This run uses the IHP SG13G2 PDK with a modified .lib file. The gates' delay, capacitance and power values were changed, so the results differ from those of the original IHP SG13G2. The other PDK files (.lef, .gds, wire RC) are unchanged.

==> config.mk <==
export PLATFORM = ihp-sg13g2
export DESIGN_NAME = instr_field_encoder
export DESIGN_NICKNAME = d
export VERILOG_FILES = /design/src/rtl/instr_field_encoder.sv
export SDC_FILE = /design/constraint.sdc
export NUM_CORES = 1
export LEC_CHECK = 0
export BUFFER_PORTS_ARGS = -buffer_cell sg13g2_buf_4
export CAP_MARGIN = 20
export CORE_UTILIZATION = 45
export CTS_CLUSTER_DIAMETER = 100
export DETAILED_ROUTE_END_ITERATION = 16
export LIB_FILES = /design/modified/sg13g2_stdcell_typ_1p20V_25C.lib
export PLACE_DENSITY = 0.72
export SYNTH_ARGS = -nofsm -noshare
export SYNTH_HDL_FRONTEND = slang
export SYNTH_SLANG_ARGS = --single-unit
==> constraint.sdc <==
create_clock -name clock -period 2.38 [get_ports clock]
set_clock_uncertainty 0.15 [all_clocks]
set_input_delay 0.476 -clock clock [delete_from_list [all_inputs] [get_ports clock]]
set_output_delay 0.476 -clock clock [all_outputs]
set_load 0.1 [all_outputs]
==> src/rtl/instr_field_encoder.sv <==
// Field-bundle to IR-word encoder with handshaked, auto-addressed instruction-memory writes.
// Optional immediate range checking for I/B formats is enabled by defining IMM_RANGE_CHECK_EN.
module instr_field_encoder #(
    parameter int ADDR_W = 9,
    parameter int CNT_W  = 16
) (
    input  logic                clock,
    input  logic                clear,
    input  logic                base_load,
    input  logic [ADDR_W-1:0]   base_addr,
    input  logic                in_valid,
    output logic                in_ready,
    input  logic [4:0]          opcode,
    input  logic [1:0]          fmt,
    input  logic [15:0]         ra_sel,
    input  logic [15:0]         rb_sel,
    input  logic [15:0]         rc_sel,
    input  logic signed [31:0]  imm,
    input  logic [3:0]          cond,
    output logic [ADDR_W-1:0]   mem_addr,
    output logic [31:0]         mem_data,
    output logic                mem_we,
    input  logic                mem_ack,
    output logic [31:0]         ir_out,
    output logic [CNT_W-1:0]    words_written,
    output logic                err_onehot,
    output logic                err_range,
    output logic                busy
);

    typedef enum logic [1:0] {
        S_IDLE   = 2'd0,
        S_ENCODE = 2'd1,
        S_WRITE  = 2'd2
    } state_t;

    localparam logic [1:0] FMT_R = 2'd0;
    localparam logic [1:0] FMT_I = 2'd1;
    localparam logic [1:0] FMT_B = 2'd2;

    // Returns {error, index}; error when zero or several bits are set.
    function automatic logic [4:0] onehot_enc(input logic [15:0] sel);
        logic [3:0] idx;
        logic [4:0] ones;
        idx  = 4'd0;
        ones = 5'd0;
        for (int i = 0; i < 16; i++) begin
            if (sel[i]) begin
                idx  = i[3:0];
                ones = ones + 5'd1;
            end
        end
        if (ones != 5'd1)
            return 5'b1_0000;
        return {1'b0, idx};
    endfunction

    function automatic logic [CNT_W-1:0] sat_inc(input logic [CNT_W-1:0] v);
        if (&v)
            return v;
        return v + CNT_W'(1);
    endfunction

    function automatic logic [31:0] pack_word(
        input logic [4:0]  op,
        input logic [1:0]  f,
        input logic [3:0]  a,
        input logic [3:0]  b,
        input logic [3:0]  c,
        input logic [18:0] im,
        input logic [3:0]  cc
    );
        case (f)
            2'd0:    return {op, a, b, c, 15'd0};
            2'd1:    return {op, a, b, im};
            2'd2:    return {op, a, cc, im};
            default: return {op, a, 23'd0};
        endcase
    endfunction

`ifdef IMM_RANGE_CHECK_EN
    function automatic logic imm_in_range(input logic signed [31:0] v);
        return (v >= -32'sd262144) && (v <= 32'sd262143);
    endfunction
`endif

    state_t             state, state_nxt;
    logic               rdy;
    logic [ADDR_W-1:0]  addr;
    logic [CNT_W-1:0]   count;
    logic               accept;
    logic               write_done;

    logic [4:0]         opcode_p0;
    logic [1:0]         fmt_p0;
    logic [15:0]        ra_p0, rb_p0, rc_p0;
    logic [18:0]        imm_p0;
    logic [3:0]         cond_p0;

    logic [4:0]         enc_a, enc_b, enc_c;
    logic               uses_rb, uses_rc;
    logic               onehot_bad;
    logic [31:0]        word;

    assign accept     = (state == S_IDLE) && rdy && in_valid;
    assign write_done = (state == S_WRITE) && mem_ack;

    always_comb begin
        state_nxt = state;
        case (state)
            S_IDLE:   if (accept) state_nxt = S_ENCODE;
            S_ENCODE: state_nxt = S_WRITE;
            S_WRITE:  if (mem_ack) state_nxt = S_IDLE;
            default:  state_nxt = S_IDLE;
        endcase
    end

    always_ff @(posedge clock) begin
        if (!clear) begin
            state <= S_IDLE;
            rdy   <= 1'b0;
        end else begin
            state <= state_nxt;
            rdy   <= (state_nxt == S_IDLE);
        end
    end

    // Base load wins in IDLE so a simultaneous acceptance writes at the new base.
    always_ff @(posedge clock) begin
        if (!clear) begin
            addr  <= '0;
            count <= '0;
        end else if ((state == S_IDLE) && base_load) begin
            addr <= base_addr;
        end else if (write_done) begin
            addr  <= addr + ADDR_W'(1);
            count <= sat_inc(count);
        end
    end

    // Stage p0: field capture on acceptance (data only, no reset)
    always_ff @(posedge clock) begin
        if (accept) begin
            opcode_p0 <= opcode;
            fmt_p0    <= fmt;
            ra_p0     <= ra_sel;
            rb_p0     <= rb_sel;
            rc_p0     <= rc_sel;
            imm_p0    <= imm[18:0];
            cond_p0   <= cond;
        end
    end

    always_comb begin
        enc_a      = onehot_enc(ra_p0);
        enc_b      = onehot_enc(rb_p0);
        enc_c      = onehot_enc(rc_p0);
        uses_rb    = (fmt_p0 == FMT_R) || (fmt_p0 == FMT_I);
        uses_rc    = (fmt_p0 == FMT_R);
        onehot_bad = enc_a[4] | (uses_rb & enc_b[4]) | (uses_rc & enc_c[4]);
        word       = pack_word(opcode_p0, fmt_p0, enc_a[3:0], enc_b[3:0],
                               enc_c[3:0], imm_p0, cond_p0);
    end

    // Stage p1: packed word registered at the end of ENCODE, held through WRITE
    always_ff @(posedge clock) begin
        if (!clear) begin
            mem_data   <= '0;
            ir_out     <= '0;
            err_onehot <= 1'b0;
        end else if (state == S_ENCODE) begin
            mem_data   <= word;
            ir_out     <= word;
            err_onehot <= err_onehot | onehot_bad;
        end
    end

`ifdef IMM_RANGE_CHECK_EN
    logic imm_oor_p0;
    logic err_range_q;

    always_ff @(posedge clock) begin
        if (accept)
            imm_oor_p0 <= !imm_in_range(imm);
    end

    always_ff @(posedge clock) begin
        if (!clear)
            err_range_q <= 1'b0;
        else if ((state == S_ENCODE) && ((fmt_p0 == FMT_I) || (fmt_p0 == FMT_B)) && imm_oor_p0)
            err_range_q <= 1'b1;
    end

    assign err_range = err_range_q;
`else
    // Upper immediate bits are simply truncated in this build.
    logic unused_imm_hi;
    assign unused_imm_hi = ^imm[31:19];
    assign err_range     = 1'b0;
`endif

    assign in_ready      = rdy;
    assign mem_we        = (state == S_WRITE);
    assign busy          = (state != S_IDLE);
    assign mem_addr      = addr;
    assign words_written = count;

endmodule

==> ihp-sg13g2_excerpts/config.mk <==
# From ihp-sg13g2/config.mk (excerpt)
# The design's config.mk overrides what is set with ?=.
export DONT_USE_CELLS += \
sg13g2_lgcp_1 \
sg13g2_sighold \
sg13g2_slgcp_1 \
sg13g2_dfrbp_2
export IO_PLACER_V ?= Metal2
export IO_PLACER_H ?= Metal3
export CORE_MARGIN ?= 17.5
export PLACE_DENSITY ?= 0.65
export MIN_ROUTING_LAYER    ?= Metal2
export MAX_ROUTING_LAYER    ?= Metal5
==> ihp-sg13g2_excerpts/tech.lef <==
# From ihp-sg13g2/lef/sg13g2_tech.lef (excerpt)
LAYER Metal1
  TYPE ROUTING ;
  DIRECTION HORIZONTAL ;
  PITCH 0.42 ;
  WIDTH 0.16 ;
END Metal1
LAYER Metal2
  TYPE ROUTING ;
  DIRECTION VERTICAL ;
  PITCH 0.48 ;
  WIDTH 0.20 ;
END Metal2
LAYER Metal3
  TYPE ROUTING ;
  DIRECTION HORIZONTAL ;
  PITCH 0.42 ;
  WIDTH 0.20 ;
END Metal3
LAYER Metal4
  TYPE ROUTING ;
  DIRECTION VERTICAL ;
  PITCH 0.48 ;
  WIDTH 0.20 ;
END Metal4
LAYER Metal5
  TYPE ROUTING ;
  DIRECTION HORIZONTAL ;
  PITCH 0.42 ;
  WIDTH 0.20 ;
END Metal5
# From ihp-sg13g2/lef/sg13g2_stdcell.lef (excerpt)
SITE CoreSite
  CLASS CORE ;
  SIZE 0.48 BY 3.78 ;
END CoreSite
==> ihp-sg13g2_excerpts/setRC.tcl <==
# From ihp-sg13g2/setRC.tcl (excerpt)
# Resistance in kohm and capacitance in pF, per um of wire. Final timing uses extracted values instead.
set_layer_rc -layer Metal2 -resistance 2.53519E-03 -capacitance 1.69121E-04
set_layer_rc -layer Metal3 -resistance 1.54329E-03 -capacitance 1.82832E-04
set_layer_rc -layer Metal4 -resistance 6.31424E-04 -capacitance 1.66454E-04
set_layer_rc -layer Metal5 -resistance 6.84051E-04 -capacitance 8.57431E-05
set_wire_rc -signal -resistance 2.07259E-03 -capacitance 1.73072E-04
set_wire_rc -clock -resistance 2.48603E-03 -capacitance 1.44812E-04
==> ihp-sg13g2_excerpts/modified/cells.lib <==
/* modified .lib (not the original values) */
/* Excerpt of the modified library that the flow read. It holds, for a selection of cell families,
   the type with the most total area after synthesis (run 1). Some cells of the worst setup path
   after layout (run 1) are included. Delay tables are given for some arcs of that path, cut to the
   rows and columns near its slews and loads. Further tables are examples, with their first few
   index points only. Other cells, attributes and tables are omitted. */
/* /design/modified/sg13g2_stdcell_typ_1p20V_25C.lib (modified) */
library (sg13g2_stdcell_typ_1p20V_25C) {
  delay_model : table_lookup;
  capacitive_load_unit (1,pf);
  leakage_power_unit : "1pW";
  time_unit : "1ns";
  voltage_unit : "1V";
  input_threshold_pct_fall : 50;
  input_threshold_pct_rise : 50;
  nom_voltage : 1.2;
  output_threshold_pct_fall : 50;
  output_threshold_pct_rise : 50;
  slew_lower_threshold_pct_fall : 20;
  slew_lower_threshold_pct_rise : 20;
  slew_upper_threshold_pct_fall : 80;
  slew_upper_threshold_pct_rise : 80;
  power_lut_template (POWER_7x7ds1) {
    variable_1 : input_transition_time;
    variable_2 : total_output_net_capacitance;
  }
  lu_table_template (TIMING_DELAY_7x7ds1) {
    variable_1 : input_net_transition;
    variable_2 : total_output_net_capacitance;
  }
  power_lut_template (passive_POWER_7x1ds1) {
    variable_1 : input_transition_time;
  }
  cell (sg13g2_a21oi_1) {
    area : 9.072;
    cell_leakage_power : 105.319;
    pin (Y) {
      direction : "output";
      function : "!((A1*A2)+B1)";
      max_capacitance : 0.3;
      timing () {
        related_pin : "A1";
        timing_sense : negative_unate;
        timing_type : combinational;
        cell_rise (TIMING_DELAY_7x7ds1) {
          index_1 ("0.0186, 0.0966, 0.174");
          index_2 ("0.001, 0.0234");
          values ( \
            "0.050663, 0.192999", \
            "0.0784596, 0.228055", \
            "0.0936755, 0.257528" \
          );
        }
      }
    }
    pin (A1) {
      direction : "input";
      capacitance : 0.00229058;
    }
    pin (A2) {
      direction : "input";
      capacitance : 0.00231761;
    }
    pin (B1) {
      direction : "input";
      capacitance : 0.0021875;
    }
  }
  cell (sg13g2_and2_1) {
    area : 9.072;
    cell_leakage_power : 249.074;
    pin (X) {
      direction : "output";
      function : "(A*B)";
      max_capacitance : 0.3;
      timing () {
        related_pin : "A";
        timing_sense : positive_unate;
        timing_type : combinational;
        cell_rise (TIMING_DELAY_7x7ds1) {
          index_1 ("0.0186, 0.0966, 0.174");
          index_2 ("0.001, 0.0234");
          values ( \
            "0.112043, 0.228289", \
            "0.166443, 0.284334", \
            "0.202143, 0.32143" \
          );
        }
      }
    }
    pin (A) {
      direction : "input";
      capacitance : 0.00180522;
    }
    pin (B) {
      direction : "input";
      capacitance : 0.00180065;
    }
  }
  cell (sg13g2_buf_1) {
    area : 7.2576;
    cell_leakage_power : 100.388;
    pin (X) {
      direction : "output";
      function : "A";
      max_capacitance : 0.3;
      timing () {
        related_pin : "A";
        timing_sense : positive_unate;
        timing_type : combinational;
        cell_rise (TIMING_DELAY_7x7ds1) {
          index_1 ("0.0186, 0.0966, 0.174");
          index_2 ("0.001, 0.0234, 0.039");
          values ( \
            "0.057653, 0.133765, 0.184314", \
            "0.0962502, 0.173104, 0.223735", \
            "0.120394, 0.198104, 0.248638" \
          );
        }
      }
      internal_power () {
        related_pin : "A";
        rise_power (POWER_7x7ds1) {
          index_1 ("0.0186, 0.0966");
          index_2 ("0.001, 0.0234");
          values ( \
            "0.00714302, 0.00765552", \
            "0.00680381, 0.00722389" \
          );
        }
      }
    }
    pin (A) {
      direction : "input";
      capacitance : 0.00174281;
    }
  }
  cell (sg13g2_buf_4) {
    area : 14.5152;
    pin (X) {
      direction : "output";
      function : "A";
      max_capacitance : 1.2;
      timing () {
        related_pin : "A";
        timing_sense : positive_unate;
        timing_type : combinational;
        cell_rise (TIMING_DELAY_7x7ds1) {
          index_1 ("0.0186, 0.0966, 0.174");
          index_2 ("0.0936, 0.156");
          values ( \
            "0.169908, 0.220973", \
            "0.219651, 0.270451", \
            "0.256747, 0.307351" \
          );
        }
      }
    }
    pin (A) {
      direction : "input";
      capacitance : 0.00285066;
    }
  }
  cell (sg13g2_dfrbpq_1) {
    area : 48.9888;
    cell_leakage_power : 709.617;
    pin (Q) {
      direction : "output";
      function : "IQ";
      max_capacitance : 0.3;
    }
    pin (CLK) {
      direction : "input";
      capacitance : 0.00224344;
      internal_power () {
        rise_power (passive_POWER_7x1ds1) {
          index_1 ("0.0186, 0.0966, 0.174");
          values ( \
            "0.0133666, 0.0128992, 0.0129311" \
          );
        }
      }
    }
    pin (D) {
      direction : "input";
      capacitance : 0.00114989;
    }
    pin (RESET_B) {
      direction : "input";
      capacitance : 0.00412019;
    }
    ff (IQ,IQN) {
      clear : "RESET_B'";
      clocked_on : "CLK";
      next_state : "D";
    }
  }
  cell (sg13g2_dfrbpq_2) {
    area : 50.8032;
    pin (Q) {
      direction : "output";
      function : "IQ";
      max_capacitance : 0.6;
      timing () {
        related_pin : "CLK";
        timing_sense : non_unate;
        timing_type : rising_edge;
        cell_rise (TIMING_DELAY_7x7ds1) {
          index_1 ("0.0186, 0.0966, 0.174");
          index_2 ("0.001, 0.0468, 0.078");
          values ( \
            "0.207674, 0.296664, 0.350677", \
            "0.254235, 0.343213, 0.397186", \
            "0.286087, 0.375045, 0.428967" \
          );
        }
      }
    }
    pin (CLK) {
      direction : "input";
      capacitance : 0.00225104;
    }
    pin (D) {
      direction : "input";
      capacitance : 0.00115286;
    }
    pin (RESET_B) {
      direction : "input";
      capacitance : 0.00415588;
    }
    ff (IQ,IQN) {
      clear : "RESET_B'";
      clocked_on : "CLK";
      next_state : "D";
    }
  }
  cell (sg13g2_inv_1) {
    area : 5.4432;
    cell_leakage_power : 82.5342;
    pin (Y) {
      direction : "output";
      function : "!(A)";
      max_capacitance : 0.3;
      timing () {
        related_pin : "A";
        timing_sense : negative_unate;
        timing_type : combinational;
        cell_rise (TIMING_DELAY_7x7ds1) {
          index_1 ("0.0186, 0.0966, 0.174");
          index_2 ("0.001, 0.0234");
          values ( \
            "0.0335205, 0.138382", \
            "0.0649284, 0.207628", \
            "0.0806187, 0.262479" \
          );
        }
      }
    }
    pin (A) {
      direction : "input";
      capacitance : 0.00260938;
    }
  }
  cell (sg13g2_mux2_1) {
    area : 18.144;
    cell_leakage_power : 453.264;
    pin (X) {
      direction : "output";
      function : "(!S*A0)+(S*A1)";
      max_capacitance : 0.3;
      timing () {
        related_pin : "A0";
        timing_sense : positive_unate;
        timing_type : combinational;
        cell_rise (TIMING_DELAY_7x7ds1) {
          index_1 ("0.0186, 0.0966, 0.174");
          index_2 ("0.001, 0.0234");
          values ( \
            "0.0940926, 0.1782", \
            "0.136389, 0.220893", \
            "0.165171, 0.250739" \
          );
        }
      }
      internal_power () {
        related_pin : "S";
        rise_power (POWER_7x7ds1) {
          index_1 ("0.0186, 0.0966");
          index_2 ("0.001, 0.0234, 0.039");
          values ( \
            "0.00962138, 0.0100248, 0.010054", \
            "0.00952456, 0.00990753, 0.00996944" \
          );
        }
      }
    }
    pin (A0) {
      direction : "input";
      capacitance : 0.00214102;
    }
    pin (A1) {
      direction : "input";
      capacitance : 0.00222115;
    }
    pin (S) {
      direction : "input";
      capacitance : 0.00388874;
    }
  }
  cell (sg13g2_nand2_1) {
    area : 7.2576;
    cell_leakage_power : 151.117;
    pin (Y) {
      direction : "output";
      function : "!(A*B)";
      max_capacitance : 0.3;
      timing () {
        related_pin : "A";
        timing_sense : negative_unate;
        timing_type : combinational;
        cell_rise (TIMING_DELAY_7x7ds1) {
          index_1 ("0.0186, 0.0966, 0.174");
          index_2 ("0.001, 0.0234");
          values ( \
            "0.0377119, 0.144188", \
            "0.0725513, 0.214992", \
            "0.0899376, 0.271091" \
          );
        }
      }
    }
    pin (A) {
      direction : "input";
      capacitance : 0.00291479;
    }
    pin (B) {
      direction : "input";
      capacitance : 0.0030079;
    }
  }
  cell (sg13g2_nor2_1) {
    area : 7.2576;
    cell_leakage_power : 121.068;
    pin (Y) {
      direction : "output";
      function : "!(A+B)";
      max_capacitance : 0.3;
    }
    pin (A) {
      direction : "input";
      capacitance : 0.00261498;
    }
    pin (B) {
      direction : "input";
      capacitance : 0.00251039;
    }
  }
  cell (sg13g2_nor2b_2) {
    area : 12.7008;
    pin (Y) {
      direction : "output";
      function : "!(A+!B_N)";
      max_capacitance : 0.6;
      timing () {
        related_pin : "B_N";
        timing_sense : positive_unate;
        timing_type : combinational;
        cell_rise (TIMING_DELAY_7x7ds1) {
          index_1 ("0.0186, 0.0966");
          index_2 ("0.001, 0.0468, 0.078");
          values ( \
            "0.120978, 0.329532, 0.467821", \
            "0.179539, 0.388276, 0.527003" \
          );
        }
      }
    }
    pin (A) {
      direction : "input";
      capacitance : 0.00487762;
    }
    pin (B_N) {
      direction : "input";
      capacitance : 0.0023052;
    }
  }
  cell (sg13g2_o21ai_1) {
    area : 9.072;
    cell_leakage_power : 167.165;
    pin (Y) {
      direction : "output";
      function : "!((A1+A2)*B1)";
      max_capacitance : 0.3;
      timing () {
        related_pin : "A1";
        timing_sense : negative_unate;
        timing_type : combinational;
        cell_rise (TIMING_DELAY_7x7ds1) {
          index_1 ("0.0186, 0.0966, 0.174");
          index_2 ("0.001, 0.0234");
          values ( \
            "0.131009, 0.438309", \
            "0.186883, 0.501823", \
            "0.223213, 0.556179" \
          );
        }
      }
    }
    pin (A1) {
      direction : "input";
      capacitance : 0.00320297;
    }
    pin (A2) {
      direction : "input";
      capacitance : 0.00317357;
    }
    pin (B1) {
      direction : "input";
      capacitance : 0.00304915;
    }
  }
  cell (sg13g2_or2_1) {
    area : 9.072;
    cell_leakage_power : 128.682;
    pin (X) {
      direction : "output";
      function : "(A+B)";
      max_capacitance : 0.3;
      timing () {
        related_pin : "A";
        timing_sense : positive_unate;
        timing_type : combinational;
        cell_rise (TIMING_DELAY_7x7ds1) {
          index_1 ("0.0186, 0.0966");
          index_2 ("0.001, 0.0234, 0.039");
          values ( \
            "0.116115, 0.252022, 0.341494", \
            "0.192673, 0.329658, 0.419239" \
          );
        }
      }
    }
    pin (A) {
      direction : "input";
      capacitance : 0.0017775;
    }
    pin (B) {
      direction : "input";
      capacitance : 0.00165393;
    }
  }
  cell (sg13g2_tiehi) {
    area : 7.2576;
    cell_leakage_power : 94.6477;
    pin (L_HI) {
      direction : "output";
      function : "1";
    }
  }
  cell (sg13g2_xnor2_1) {
    area : 14.5152;
    cell_leakage_power : 200.61;
    pin (Y) {
      direction : "output";
      function : "!(A^B)";
      max_capacitance : 0.3;
      timing () {
        related_pin : "A";
        timing_sense : non_unate;
        timing_type : combinational;
        cell_rise (TIMING_DELAY_7x7ds1) {
          index_1 ("0.0186, 0.0966");
          index_2 ("0.001, 0.0234, 0.039");
          values ( \
            "0.0669072, 0.22929, 0.339907", \
            "0.100783, 0.268857, 0.379921" \
          );
        }
      }
    }
    pin (A) {
      direction : "input";
      capacitance : 0.00517205;
    }
    pin (B) {
      direction : "input";
      capacitance : 0.00468125;
    }
  }
}
(results with the modified .lib)
The excerpt's cells in the synthesized netlist (run 1)
Cells by type: dfrbpq_1 (number 139, total area 6809.4 um^2); mux2_1 (number 64, total area 1161.2 um^2); buf_1 (number 94, total area 682.2 um^2); o21ai_1 (number 62, total area 562.5 um^2); nor2_1 (number 77, total area 558.8 um^2); nand2_1 (number 68, total area 493.5 um^2); xnor2_1 (number 34, total area 493.5 um^2); a21oi_1 (number 50, total area 453.6 um^2); and2_1 (number 20, total area 181.4 um^2); or2_1 (number 17, total area 154.2 um^2); inv_1 (number 24, total area 130.6 um^2); nor2b_2 (number 2, total area 25.4 um^2); buf_4 (number 1, total area 14.5 um^2); tiehi (number 1, total area 7.3 um^2); other types (20) (number 174, total area 1923.9 um^2); all cells (number 827, total area 13652.2 um^2).

Slew, load and delay along the final worst setup path (run 1)
With extracted wires. A load is pins plus wire; the timer also models wire resistance, so a delay can differ from the table's value at that load.

Path type: reg-to-output. Launch clock arrival: 0.3960 ns.

Arcs: dfrbpq_2 (timing arc CLK to Q, transitions rise to rise, input wire delay 0.0000 ns, slew at the input 0.0286 ns, fanout 4, output load 0.0137 pF, cell delay 0.2382 ns); nor2b_2 (timing arc B_N to Y, transitions rise to rise, input wire delay 0.0001 ns, slew at the input 0.0511 ns, fanout 3, output load 0.0112 pF, cell delay 0.1918 ns); buf_1 (timing arc A to X, transitions rise to rise, input wire delay 0.0001 ns, slew at the input 0.1078 ns, fanout 1, output load 0.0065 pF, cell delay 0.1187 ns); buf_1 (timing arc A to X, transitions rise to rise, input wire delay 0.0001 ns, slew at the input 0.0445 ns, fanout 1, output load 0.0028 pF, cell delay 0.0765 ns); buf_1 (timing arc A to X, transitions rise to rise, input wire delay 0.0000 ns, slew at the input 0.0260 ns, fanout 1, output load 0.0064 pF, cell delay 0.0798 ns); buf_1 (timing arc A to X, transitions rise to rise, input wire delay 0.0001 ns, slew at the input 0.0410 ns, fanout 1, output load 0.0030 pF, cell delay 0.0754 ns); buf_1 (timing arc A to X, transitions rise to rise, input wire delay 0.0000 ns, slew at the input 0.0266 ns, fanout 1, output load 0.0028 pF, cell delay 0.0677 ns); buf_1 (timing arc A to X, transitions rise to rise, input wire delay 0.0000 ns, slew at the input 0.0253 ns, fanout 1, output load 0.0064 pF, cell delay 0.0792 ns); buf_1 (timing arc A to X, transitions rise to rise, input wire delay 0.0001 ns, slew at the input 0.0407 ns, fanout 1, output load 0.0068 pF, cell delay 0.0882 ns); buf_1 (timing arc A to X, transitions rise to rise, input wire delay 0.0001 ns, slew at the input 0.0430 ns, fanout 1, output load 0.0048 pF, cell delay 0.0825 ns); buf_4 (timing arc A to X, transitions rise to rise, input wire delay 0.0000 ns, slew at the input 0.0343 ns, fanout 1, output load 0.1091 pF, cell delay 0.1905 ns).

Data arrival time: 1.6885 ns. Data required time: 1.7540 ns. Slack: 0.0655 ns.

(results with the modified .lib)
==> reports/qor.tcl, run 1 <==
set qor(status) {finished with violations}
set qor(violations) {fanout limit}
set qor(metal2Wirelength_um) 15400
set qor(crit_path_start) {state[1]}
set qor(fanout_violations) 1
set qor(post_dp_cell_area_um2) 17100
set qor(drt-wirelength-per-cell_um) 23.5
set qor(achievable-frequency_mhz) 432
set qor(startpoint_type) {flop}
set qor(ctsHoldBuffers) 0
set qor(postRouteWirelength_um) 28600
set qor(synth.avg_cell_area_um2) 16.5
set qor(grt_pass1_vias) 6690
set qor(core_area_um2) 29600
set qor(clock_buffer_depth) 3
set qor(cts-htree-levels) 5
set qor(critPathMaxFanout) 4
set qor(yosys_warnings) 1
set qor(crit-reg2reg-capture) {ir_out[15]}
set qor(std_cell_rows) 45
set qor(drtIter0Drc) 291
set qor(cts_tree) {done}
set qor(worst_hold_path_stage_count) 2
set qor(layout.area.seq_um2) 6840
set qor(antenna_violating_nets_post_route) 0
set qor(post_synth_inst_count) 827
set qor(wl_metal3_um) 12800
set qor(io_pins) 199
set qor(post-route-drc-count) 0
set qor(synthDominantAreaCellType) {sg13g2_dfrbpq_1}
set qor(num_antenna_cells) 0
set qor(rsz0062_at_grt) {true}
set qor(final_area_um2) 19100
set qor(die_height_um) 209
set qor(grtUsageTotal_pct) 8.55
set qor(postSynthRegisterBits) 139
set qor(syn_to_final_growth_pct) 39.9
set qor(regToRegStartpoint) {rc_p0[14]}
set qor(place_hpwl_um) 21800
set qor(globalRouteOverflowTotal) 0
set qor(post_synthesis_cell_type_count) 34
set qor(cts.clk_slew.worst_paths_ps) 30
set qor(hold_viol_final) 0
set qor(tap-cell-count) 0
set qor(mapped_cell_area_um2) 13700
set qor(p_per_area_nw_per_um2) 511
set qor(clk-insertion-delay-late_ps) 400
set qor(cts_root_buf) {sg13g2_buf_8}
set qor(detail_route.vias_per_cell) 5.26
set qor(cts.sinks) 139
set qor(highest_layer) {Metal4}
set qor(final_stage_net_count) 1312
set qor(die_width_um) 209
set qor(io_buffers) 184
set qor(post-route-worst-setup-slack_ps) 65.5
set qor(antenna_found_initial) 0
set qor(headroom_to_the_max_slew_limit_pct) 84.0
set qor(required_ps) 1750
set qor(drt-pass1-iter-count) 4
set qor(r2r_setup_slack_ps) 100
set qor(tightestPinTransition_ps) 402
set qor(min_to) {imm_p0[12]}
set qor(drive_gt1_share_pct) 24.1
set qor(netlist_top_cells_area) {sg13g2_dfrbpq_1, sg13g2_mux2_1, sg13g2_buf_1}
set qor(critPathCaptureType) {output port}
set qor(start_util_pct) 46.2
set qor(report.final.setup_viol) 0
set qor(timing.final.crit_share_pct) 97.2
set qor(grt_start_max_net_pins) 17
set qor(dieArea_um2) 43800
set qor(ff2ff_path_depth) 10
set qor(final.hold.worst_slack_ps) 158
set qor(worst_path_arrival_ps) 1690
set qor(maxcap_violations) 0
set qor(wl_metal4_um) 365
set qor(dr_total_vias) 6411
set qor(worst_hold_startpoint) {imm[12]}
set qor(num-fill-cells) 1484
set qor(final_core_util_pct) 64.6
set qor(top_area_cell_type_share_of_the_netlist_area_pct) 49.9
set qor(vdd_ir_drop_max_mv) 8.99
set qor(synthFlopType) {sg13g2_dfrbpq_1}
set qor(worst_hold_path_type) {primary input to flop}
set qor(globalplace.congestion) 0.546
set qor(place_worst_setup_slack_ps) -74.8
set qor(finalMaxSlewViolations) 0
set qor(clock_buffers_created_by_tritoncts) 49
set qor(multi_input_comb_area_um2) 6020
set qor(finalCriticalPeriod_ps) 2310
set qor(wire_length_of_the_first_global_routing_pass_um) 44000
set qor(synth_sequential_area_ratio_pct) 49.9
set qor(class_of_the_most_critical_setup_path) {flop to output port}
set qor(lkg_pwr_nw) 1180
-- worst max-delay path, cell delays in order, from the launching register on --
cell and delay (ps):
sg13g2_dfrbpq_2 240, sg13g2_nor2b_2 190, sg13g2_buf_1 120, sg13g2_buf_1 80, sg13g2_buf_1 80, sg13g2_buf_1 80
sg13g2_buf_1 70, sg13g2_buf_1 80, sg13g2_buf_1 90, sg13g2_buf_1 80, sg13g2_buf_4 190
-- sequential cells by signal, indices dropped and copies added, names as in the netlist, 2 cells and up --
register	cells
ir_out	32
imm_p0	19
rc_p0	16
rb_p0	16
words_written	16
ra_p0	16
opcode_p0	5
cond_p0	4
mem_addr	9
state	2
fmt_p0	2
-- power breakdown --
part,internal (mW),switching (mW)
Sequential,4.39,0.208
Clock,2.51,0.717
Combinational,1.00,0.937
-- routing by layer --
metal   up-vias  GRT usage [%]
Metal1     3514              -
Metal2     2823           21.0
Metal5        -              0
Metal3       74           13.9
Metal4        0              0
-- final cells by class --
class | count | share of cell area [%]
clock buffers | 51 | 7.95
clock inverters | 11 | 0.313
inverters | 24 | 0.684
multi-input cells | 556 | 31.5
flip-flops and latches | 139 | 35.8
tie cells | 140 | 5.32
repair buffers | 297 | 18.4
-- what timing repair did --
action / CTS / global route
setup buffers: 6 / 29
hold endpoints to repair: 0 / 0
endpoints found under the setup margin: 7 / 22
cloned: 0 / 0
gates resized for setup: 3 / 30
pin swaps: 3 / 42
-- cell usage in the layout (no fill, tap or decap), drive strengths merged, types with 3 or more instances in the layout --
master  instances
xor2           19
nor2b          16
xnor2          34
nand3b          3
nand4           9
and3            4
a21oi          50
o21ai          62
nor2           78
nor4           14
and2           20
buf           348
tiehi         139
nand2b         10
inv            35
mux2           64
a221oi          6
nand2          68
a22oi          31
or2            17
nor3           21
nand3          22
dfrbpq        139
-- worst max path at each step --
stage	endpoint	slack (ps)
floorplan	words_written[12]	-600
global placement	words_written[12]	-20
detailed placement	ir_out[15]	-70
CTS	ir_out[17]	2
global route	ir_out[15]	-90
finish	mem_we	70
-- synth_stat cells, types with 3 or more instances --
cell and n:
sg13g2_a21oi_1 50, sg13g2_xnor2_1 34, sg13g2_nand2_1 68, sg13g2_and2_1 20
sg13g2_and3_1 4, sg13g2_nand2b_1 10, sg13g2_nor3_1 21, sg13g2_buf_2 9
sg13g2_a221oi_1 6, sg13g2_xor2_1 19, sg13g2_dfrbpq_1 139, sg13g2_nand4_1 9
sg13g2_a22oi_1 31, sg13g2_mux2_1 64, sg13g2_buf_1 94, sg13g2_nor2_1 77
sg13g2_or2_1 17, sg13g2_nor2b_1 14, sg13g2_inv_1 24, sg13g2_o21ai_1 62
sg13g2_nand3b_1 3, sg13g2_nor4_1 12, sg13g2_nand3_1 22
-- logic make-up after synthesis --
kind of cell    share of synthesized area (%)
mux                                      8.51
flops                                    49.9
simple gates                             18.1
buf+inv                                  7.00
xor+xnor                                 5.64
compound gates                           10.7
other cells                             0.106
-- per-stage QoR --
| step | instances | TNS (ps) | power [mW] |
|---|---|---|---|
| after floorplan | 965 | -5500 | 5.90 |
| after global placement | 1121 | -22.1 | 6.29 |
| after detailed placement | 1121 | -251 | 6.34 |
| after CTS | 1189 | 0 | 9.65 |
| after global routing | 1218 | -352 | 10.1 |
| final | 1218 | 0 | 9.76 |
Power figures use the tool's default switching activity.
==> inputs of run 2 (changes only) <==
--- a/config.mk
+++ b/config.mk
@@ -5,6 +5,7 @@
 export SDC_FILE = /design/constraint.sdc
 export NUM_CORES = 1
 export LEC_CHECK = 0
+export ABC_AREA = 0
 export BUFFER_PORTS_ARGS = -buffer_cell sg13g2_buf_4
 export CAP_MARGIN = 20
 export CORE_UTILIZATION = 45
==> constraint.sdc (replaced) <==
create_clock -name clock -period 2.38 [get_ports clock]
set_clock_uncertainty 0.15 [all_clocks]
set_input_delay 0.238 -clock clock [delete_from_list [all_inputs] [get_ports clock]]
set_output_delay 0.238 -clock clock [all_outputs]
set_load 0.1 [all_outputs]
(results with the modified .lib)
==> reports/qor.tcl, run 2 (synthesis results as in run 1) <==
set qor(leading_cell_type_in_the_layout_fill_and_taps_excluded) {sg13g2_buf_4}
set qor(violations) {fanout limit}
set qor(num-fill-cells) 1355
set qor(dieArea_um2) 43800
set qor(io_pins) 199
set qor(clock_buffer_depth) 3
set qor(total_switching_power_mw) 1.90
set qor(drive_gt1_share_pct) 23.8
set qor(grt_pass1_vias) 7126
set qor(crit_slowest_cell) {sg13g2_dfrbpq_2}
set qor(rsz0062_at_grt) {true}
set qor(globalplace.congestion) 0.540
set qor(grt_start_max_net_pins) 17
set qor(combinationalPowerShare_pct) 21.0
set qor(drtIter0Drc) 374
set qor(hold_viol_final) 0
set qor(globalRouteOverflowTotal) 0
set qor(clock_buffers_created_by_tritoncts) 49
set qor(cts_tree) {done}
set qor(cell_internal_pwr_mw) 8.00
set qor(timing.final.crit_share_pct) 98.6
set qor(clkPwrFrac_pct) 32.5
set qor(std_cell_rows) 45
set qor(cts_root_buf) {sg13g2_buf_8}
set qor(switching_share_pct) 19.2
set qor(class_of_the_most_critical_setup_path) {flop to flop}
set qor(start_util_pct) 46.2
set qor(p_per_area_nw_per_um2) 484
set qor(worst_path_arrival_ps) 2410
set qor(io_buffers) 184
set qor(detail_route.vias_per_cell) 5.23
set qor(seq_power_share_pct) 46.5
set qor(finalMaxSlewViolations) 0
set qor(critical_path.max_stage_delay_ps) 230
set qor(metal2Wirelength_um) 16900
set qor(report.final.setup_viol) 0
set qor(tap-cell-count) 0
set qor(fanout_violations) 1
set qor(post_dp_cell_area_um2) 17000
set qor(worst_hold_path_type) {primary input to flop}
set qor(core_area_um2) 29600
set qor(final_area_um2) 20400
set qor(regToRegStartpoint) {rc_p0[14]}
set qor(flip_flop_count_of_the_largest_register_after_layout) 32
set qor(largest_registers) {ir_out x32, imm_p0 x19}
set qor(drt-wirelength-per-cell_um) 23.6
set qor(achievable-frequency_mhz) 426
set qor(wire_length_of_the_first_global_routing_pass_um) 47200
set qor(most-common-layout-cells) {sg13g2_buf_4, sg13g2_tiehi, sg13g2_dfrbpq_1}
set qor(timing.setup.tns_ps) 0
set qor(timing.critical_path.mode_cell) {sg13g2_buf_1}
set qor(crit_path_start) {rc_p0[14]}
set qor(num_antenna_cells) 0
set qor(antenna_found_initial) 0
set qor(syn_to_final_growth_pct) 49.7
set qor(cts.clk_slew.worst_paths_ps) 30
set qor(grtUsageTotal_pct) 9.20
set qor(clk-insertion-delay-late_ps) 400
set qor(vdd_ir_drop_max_mv) 14.0
set qor(required_ps) 2450
set qor(die_height_um) 209
set qor(status) {finished with violations}
set qor(die_width_um) 209
set qor(lkg_pwr_nw) 1080
set qor(critPathCaptureType) {flop}
set qor(crit-reg2reg-capture) {ir_out[17]}
set qor(path_cells) {buf_1, buf_1, nor2_2, and2_2, nand3_1, buf_2, nor3_2, nor4_2, nand2_1, nand4_1, buf_2, buf_1, o21ai_1}
set qor(antenna_violating_nets_post_route) 0
set qor(cts-htree-levels) 5
set qor(drt-pass1-iter-count) 4
set qor(setup.worst_path.end) {ir_out[17]}
set qor(wl_metal4_um) 493
set qor(place_hpwl_um) 22000
set qor(dr_total_vias) 6772
set qor(critPathMaxFanout) 4
set qor(tightestPinTransition_ps) 360
set qor(ff2ff_path_depth) 13
set qor(startpoint_type) {flop}
set qor(finalCriticalPeriod_ps) 2350
set qor(headroom_to_the_max_slew_limit_pct) 85.6
set qor(wl_metal3_um) 13100
set qor(cts.sinks) 139
set qor(r2r_setup_slack_ps) 30
set qor(max_flop_register) {ir_out}
set qor(maxcap_violations) 0
set qor(final_stage_net_count) 1391
set qor(postRouteWirelength_um) 30500
set qor(post-route-drc-count) 0
## run 2: cell types whose count changed in the layout (fill, tap and decap cells not counted), moves of 2 or more
cell / before / now
sg13g2_a21oi_2: 0 / 4
sg13g2_buf_1: 102 / 94
sg13g2_a21oi_1: 50 / 46
sg13g2_dfrbpq_1: 121 / 119
sg13g2_buf_2: 13 / 19
sg13g2_nor2_2: 5 / 7
sg13g2_nor2_1: 73 / 71
sg13g2_dlygate4sd3_1: 0 / 79
sg13g2_dfrbpq_2: 18 / 20
## run 2: power groups by stage
| stage | clock [mW] | sequential (mW) | combinational, mW |
|---|---|---|---|
| 2_1_floorplan | 0 | 4.60 | 1.30 |
| 3_3_place_gp | 0 | 4.60 | 1.68 |
| 3_5_place_dp | 0 | 4.62 | 1.72 |
| 4_1_cts | 3.25 | 4.59 | 1.88 |
| 5_1_grt | 3.36 | 4.64 | 2.26 |
| 6_report | 3.21 | 4.60 | 2.08 |
## run 2: cell type report
class | instances | area (um2) | share of cell area [%]
clock buffer | 50 | 1510 | 7.40
clock inverter | 11 | 59.9 | 0.293
inverter | 24 | 131 | 0.639
multi-input combinational | 556 | 6050 | 29.6
sequential | 139 | 6850 | 33.5
tie | 140 | 1020 | 4.97
timing repair buffer | 376 | 4820 | 23.6
## run 2: through the flow
step           power [mW]  worst slack [ps]  util, %  std cells  hold WS, ps
6_report             9.90              34.4     69.1       1296         46.9
5_1_grt              10.3              -218     69.1       1296         31.0
4_1_cts              9.71             0.724     67.6       1257         14.0
3_5_place_dp         6.34              -131     57.7       1112          218
3_3_place_gp         6.29              13.1     57.7       1112          203
2_1_floorplan        5.90              -604        -        965          196
## run 2: how the worst min path moves through the flow
stage | startpoint | end | slack, ps | cells past startpoint
finish | base_addr[2] | mem_addr[2] | 50 | 3
detailed placement | imm_p0[10] | ir_out[10] | 220 | 2
CTS | base_addr[2] | mem_addr[2] | 10 | 3
global route | base_addr[2] | mem_addr[2] | 30 | 3
floorplan | opcode_p0[0] | ir_out[27] | 200 | 2
global placement | imm_p0[5] | ir_out[5] | 200 | 2
## run 2: layer usage
layer	vias up	part of all wire, %	GRT usage, %
Metal5	-	0	0
Metal4	0	1.6	0
Metal3	102	43	14.4
Metal2	3003	55	23.4
Metal1	3667	-	-
## run 2: worst max-delay path: cells and delay by family (launching register included)
kind / cells / cell delay (ps)
flip-flops: 1 / 230
AO/OA/AOI/OAI: 1 / 130
buffers and inverters: 5 / 580
AND/OR/NAND/NOR: 7 / 1070
## run 2: what timing repair did
action	in CTS	in global routing
endpoints found under the setup margin	6	22
endpoints found under the hold margin	81	0
pin swaps	11	40
setup buffers	5	39
resized for setup	5	36
hold buffers	79	0
